File: src/rtl/lzc_norm_pipe_pkg.sv
// lzc_norm_pipe_pkg: shared widths, saturation limit and leading-zero count helper
package lzc_norm_pipe_pkg;
  localparam int DATA_W = 64;
  localparam int SAMT_W = 5;
  localparam int TAG_W = 4;
  localparam int LZC_W = 7;
  localparam logic [SAMT_W-1:0] MAX_SAMT = 5'd31;
  function automatic logic [LZC_W-1:0] lzc(input logic [DATA_W-1:0] d);
    lzc = LZC_W'(DATA_W);
    for (int i = 0; i < DATA_W; i++)
      if (d[i]) lzc = LZC_W'(DATA_W - 1 - i);
  endfunction
endpackage

File: src/rtl/barrel_shift_left.sv
// barrel_shift_left: combinational logical left shift by i_samt
module barrel_shift_left #(
  parameter int DATA_W = 64,
  parameter int SAMT_W = 5
) (
  input  logic [DATA_W-1:0] i_data,
  input  logic [SAMT_W-1:0] i_samt,
  output logic [DATA_W-1:0] o_data
);
  assign o_data = i_data << i_samt;
endmodule

File: src/rtl/lzc_norm_pipe.sv
// lzc_norm_pipe: three-stage valid/ready normalizer, shift = min(lzc, 31)
module lzc_norm_pipe
  import lzc_norm_pipe_pkg::*;
(
  input  logic              clk,
  input  logic              rst_n,
  input  logic              in_valid,
  output logic              in_ready,
  input  logic [DATA_W-1:0] in_data,
  input  logic [TAG_W-1:0]  in_tag,
  output logic              out_valid,
  input  logic              out_ready,
  output logic [DATA_W-1:0] out_data,
  output logic [SAMT_W-1:0] out_samt,
  output logic              out_norm,
  output logic              out_zero,
  output logic [TAG_W-1:0]  out_tag
);
  logic              r_s1_v;
  logic [DATA_W-1:0] r_s1_data;
  logic [TAG_W-1:0]  r_s1_tag;
  logic              r_s2_v;
  logic [DATA_W-1:0] r_s2_data;
  logic [LZC_W-1:0]  r_s2_lzc;
  logic              r_s2_zero;
  logic [TAG_W-1:0]  r_s2_tag;
  logic              w_s3_free;
  logic              w_s2_free;
  logic              w_s1_adv;
  logic              w_s2_adv;
  logic              w_in_xfer;
  logic [SAMT_W-1:0] w_s2_samt;
  logic              w_s2_norm;
  logic [DATA_W-1:0] w_sh_data;
  // a stage is free when empty or when its occupant leaves this cycle
  assign w_s3_free = !out_valid || out_ready;
  assign w_s2_free = !r_s2_v || w_s3_free;
  assign w_s1_adv  = r_s1_v && w_s2_free;
  assign w_s2_adv  = r_s2_v && w_s3_free;
  assign in_ready  = !r_s1_v || w_s2_free;
  assign w_in_xfer = in_valid && in_ready;
  assign w_s2_samt = (r_s2_lzc > LZC_W'(MAX_SAMT)) ? MAX_SAMT : r_s2_lzc[SAMT_W-1:0];
  assign w_s2_norm = (r_s2_lzc <= LZC_W'(MAX_SAMT)) && !r_s2_zero;
  barrel_shift_left #(
    .DATA_W(DATA_W),
    .SAMT_W(SAMT_W)
  ) u_bsl (
    .i_data(r_s2_data),
    .i_samt(w_s2_samt),
    .o_data(w_sh_data)
  );
  always_ff @(posedge clk or negedge rst_n) begin
    if (!rst_n) begin
      r_s1_v    <= 1'b0;
      r_s1_data <= '0;
      r_s1_tag  <= '0;
    end else begin
      if (in_ready) r_s1_v <= in_valid;
      if (w_in_xfer) begin
        r_s1_data <= in_data;
        r_s1_tag  <= in_tag;
      end
    end
  end
  always_ff @(posedge clk or negedge rst_n) begin
    if (!rst_n) begin
      r_s2_v    <= 1'b0;
      r_s2_data <= '0;
      r_s2_lzc  <= '0;
      r_s2_zero <= 1'b0;
      r_s2_tag  <= '0;
    end else begin
      if (w_s2_free) r_s2_v <= r_s1_v;
      if (w_s1_adv) begin
        r_s2_data <= r_s1_data;
        r_s2_lzc  <= lzc(r_s1_data);
        r_s2_zero <= (r_s1_data == '0);
        r_s2_tag  <= r_s1_tag;
      end
    end
  end
  always_ff @(posedge clk or negedge rst_n) begin
    if (!rst_n) begin
      out_valid <= 1'b0;
      out_data  <= '0;
      out_samt  <= '0;
      out_norm  <= 1'b0;
      out_zero  <= 1'b0;
      out_tag   <= '0;
    end else begin
      if (w_s3_free) out_valid <= r_s2_v;
      if (w_s2_adv) begin
        out_data <= w_sh_data;
        out_samt <= w_s2_samt;
        out_norm <= w_s2_norm;
        out_zero <= r_s2_zero;
        out_tag  <= r_s2_tag;
      end
    end
  end
endmodule

File: config.mk
export PLATFORM = ihp-sg13g2
export DESIGN_NAME = lzc_norm_pipe
export DESIGN_NICKNAME = d
export VERILOG_FILES = /design/src/rtl/lzc_norm_pipe_pkg.sv /design/src/rtl/barrel_shift_left.sv /design/src/rtl/lzc_norm_pipe.sv
export SDC_FILE = /design/constraint.sdc
export NUM_CORES = 1
export LEC_CHECK = 0
export BUFFER_PORTS_ARGS = -buffer_cell sg13g2_buf_1
export CORE_MARGIN = 22
export CORE_UTILIZATION = 40
export DETAILED_ROUTE_END_ITERATION = 6
export PLACE_DENSITY = 0.66
export SETUP_SLACK_MARGIN = 0.2
export SKIP_CTS_REPAIR_TIMING = 1
export SYNTH_ARGS = -nofsm -noshare
export SYNTH_HDL_FRONTEND = slang
export SYNTH_SLANG_ARGS = --single-unit
File: constraint.sdc
create_clock -name clk -period 1.6 [get_ports clk]
set_clock_uncertainty 0.15 [all_clocks]
set_input_delay 0.32 -clock clk [delete_from_list [all_inputs] [get_ports clk]]
set_output_delay 0.32 -clock clk [all_outputs]
set_load 0.01 [all_outputs]
==> impl_results.md <==
- Capturing point of the worst reg2reg path: out_data[32]
- Mux cell area share after synthesis: 0.1732
- Synthesis Warnings: 1
- Critical path endpoint category: flop
- Final min period: 1.806 ns
- RR Startpoint: r_s2_lzc[5]
- Clock Sinks: 221
- Worst EP required: 1.64 ns
- Global-route wire length before repair: 97210 um
- Detailed Route WL: 65760 um
- Mapped cell area: 0.02464 mm^2
- Worst Setup SP: r_s2_lzc[5]
- CTS max path bufs: 3
- Antenna viol nets, final: 0
- Slew @ Worst Pin: 0.3097 ns
- Row count: 65
- RePlAce Congestion: 0.5380
- Clock Tree Root: buf_8
- I/O pins: 149
- Layout cell share with drive strength beyond 1: 0.1736
- Cell taking the most area after synthesis: dfrbpq_1
- Grt ovf: 0
- Mean Syn Cell Area: 16.87 um^2
- Compound-Gate Fraction of Synth Area: 0.1642
- Max-fanout violation count: 0
- Violated checks: negative setup slack
- Initial Util: 0.4048
- Finished Cell Area: 0.03183 mm^2
- CTS tree: built
- Via count: 13.60k
- Initial antenna violation count: 0
- Xor and xnor area share after synthesis: 0
- R2R Setup Slk: -0.21 ns
- Arrival @ worst endpoint: 1.85 ns
- Leak: 2026 nW
- Placement Setup Slack: -0.2057 ns
- Hold path start: in_data[59]
- Distinct cell type count after synthesis: 33
- DRC Markers: 0
- Core area: 0.06086 mm^2
- Hold Path Class: input port to flop
- Die area: 0.08536 mm^2
- Final period utilization: 1.129
- Dpl cells: 1951
- Crit-path max FO: 8
- Avg Vias per Cell: 6.613
- Clock buffer count from CTS: 33
- Final HPWL DP: 53160 um
- ANT cells: 0
- Final Hold Viols: 0
- Worst hold path stage count: 2
- Worst Path Class, Setup: flop to flop
- Syn_nets: 1532
- Hold Path End: r_s1_data[59]
- Final Worst Setup Slack: -0.2060 ns
- Relative slew slack: 0.8765
- Count leader, synth: dfrbpq_1
- Maxcap violations: 0
- Simple-Gate Fraction of Synth Area: 0.1556
- #FFs+latches synth: 221
- Post-synth top area share: 0.4395
- Top post-synthesis cells by area: dfrbpq_1 (44%), mux2_1 (16%), o21ai_1 (4.3%)
- Avg WL per Cell: 31.98 um
- Clk Latency, worst-skew pair: 0.31 ns
- H-Tree Depth: 2
- Hold WS: 0.04391 ns
- Fin util: 0.5230
- Layout area overhead: 29.19%
- Primary FF master, synth: dfrbpq_1
- R2R cell count: 10
- Post-synthesis sequential area ratio: 0.4395
- Synth top cells by count: dfrbpq_1 (221), mux2_1 (212), nor2_1 (122)
- Critical path startpoint category: flop
- Placed inst area: 0.02891 mm^2
- Die width: 292.2 um
- Well Taps: 0
- GRT Resource Usage Total: 0.09704
- First-pass detailed-route iteration total: 5
- Post-Layout Cell Count: 2056
- Vias in the first global route: 13.66k
- Mapped Cells: 1460
- Clk slew on worst S/H paths: 0.03 ns
- First DRT Iteration DRCs: 846
- Fmax: 0.5537 GHz
- PD cells: 724.8 mW/mm^2
- Largest net degree at the start of global routing: 9
- Die height: 292.2 um
- Status: finished, violations left
- Final Max Slew Viols: 0
- Largest family of logic cells by synthesized area: multiplexers
- Worst vdd ir: 20.42 mV
- Final setup vio count: 57
- RSZ-0062 raised after global routing: yes
- Port bufs: 148
- Final #Nets: 2129
==> cells in the final DEF (no fill, tap or decap), types with 39 or more instances in the layout <==
cell type / n
a21oi_1: 82
a221oi_1: 56
a22oi_1: 75
buf_1: 485
buf_2: 116
buf_4: 39
buf_8: 64
dfrbpq_1: 206
inv_1: 44
mux2_1: 210
nand2_1: 79
nor2_1: 111
nor2b_1: 48
o21ai_1: 117
==> per-stage QoR <==
stage          TNS [ns]  total power, W
6_report         -6.756         0.02307
3_3_place_gp     -6.754         0.01782
3_5_place_dp     -15.52         0.01797
4_1_cts          -8.729         0.02238
2_1_floorplan         0         0.01447
5_1_grt          -9.754         0.02411
==> metal layers <==
| layer | wire length, um | global-route usage | vias up |
|---|---|---|---|
| Metal1 | - | - | 6674 |
| Metal2 | 29630 | 0.2139 | 6409 |
| Metal3 | 32520 | 0.1738 | 508 |
| Metal4 | 3569 | 0.004350 | 5 |
| Metal5 | 38 | 0 | - |
==> kinds of logic after synthesis <==
group | count (synthesis)
and+or+nand+nor | 444
AOI/OAI and AO/OA | 385
muxes | 223
DFF | 221
buffers and inverters | 187
==> area by class of cell <==
| cell class | count | area (um^2) |
|---|---|---|
| clock buffers | 34 | 1412 |
| multi-input cells | 1052 | 12600 |
| inverters | 47 | 268.5 |
| flip-flops and latches | 221 | 10850 |
| repair buffers | 702 | 6688 |
| fillers | 3455 | 29030 |
==> how the worst max path moves through the flow <==
| stage | endpoint | slack [ns] | cells past startpoint |
|---|---|---|---|
| final | out_data[32] | -0.21 | 10 |
| after global routing | out_data[55] | -0.24 | 11 |
| after CTS | out_data[25] | -0.20 | 9 |
| after detailed placement | out_data[25] | -0.21 | 9 |
| after global placement | out_data[24] | -0.19 | 9 |
| after floorplan | out_data[45] | 0.08 | 10 |
==> sequential cells by signal (all words and copies together) (netlist names) <==
signal and flops:
r_s1_v 1, out_data 64, out_tag 4, r_s2_lzc 7, out_samt 5, r_s2_tag 4
out_norm 1, r_s2_v 1, r_s1_tag 4, out_valid 1, r_s1_data 64, r_s2_data 64
out_zero 1
==> where the power goes <==
part           total (W)  internal, W  switching, W
Combinational    0.00834      0.00406       0.00428
Clock            0.00440      0.00280       0.00160
Sequential        0.0103      0.00947      0.000853
==> critical path, stage by stage, from the launching register on <==
cell      delay [ns]
dfrbpq_2        0.22
buf_1           0.09
nor3_2          0.12
buf_2           0.13
buf_8           0.09
mux2_1          0.17
buf_1           0.09
mux4_1          0.26
mux2_1          0.17
o21ai_1         0.12
o21ai_1         0.08
Power figures use the tool's default switching activity.
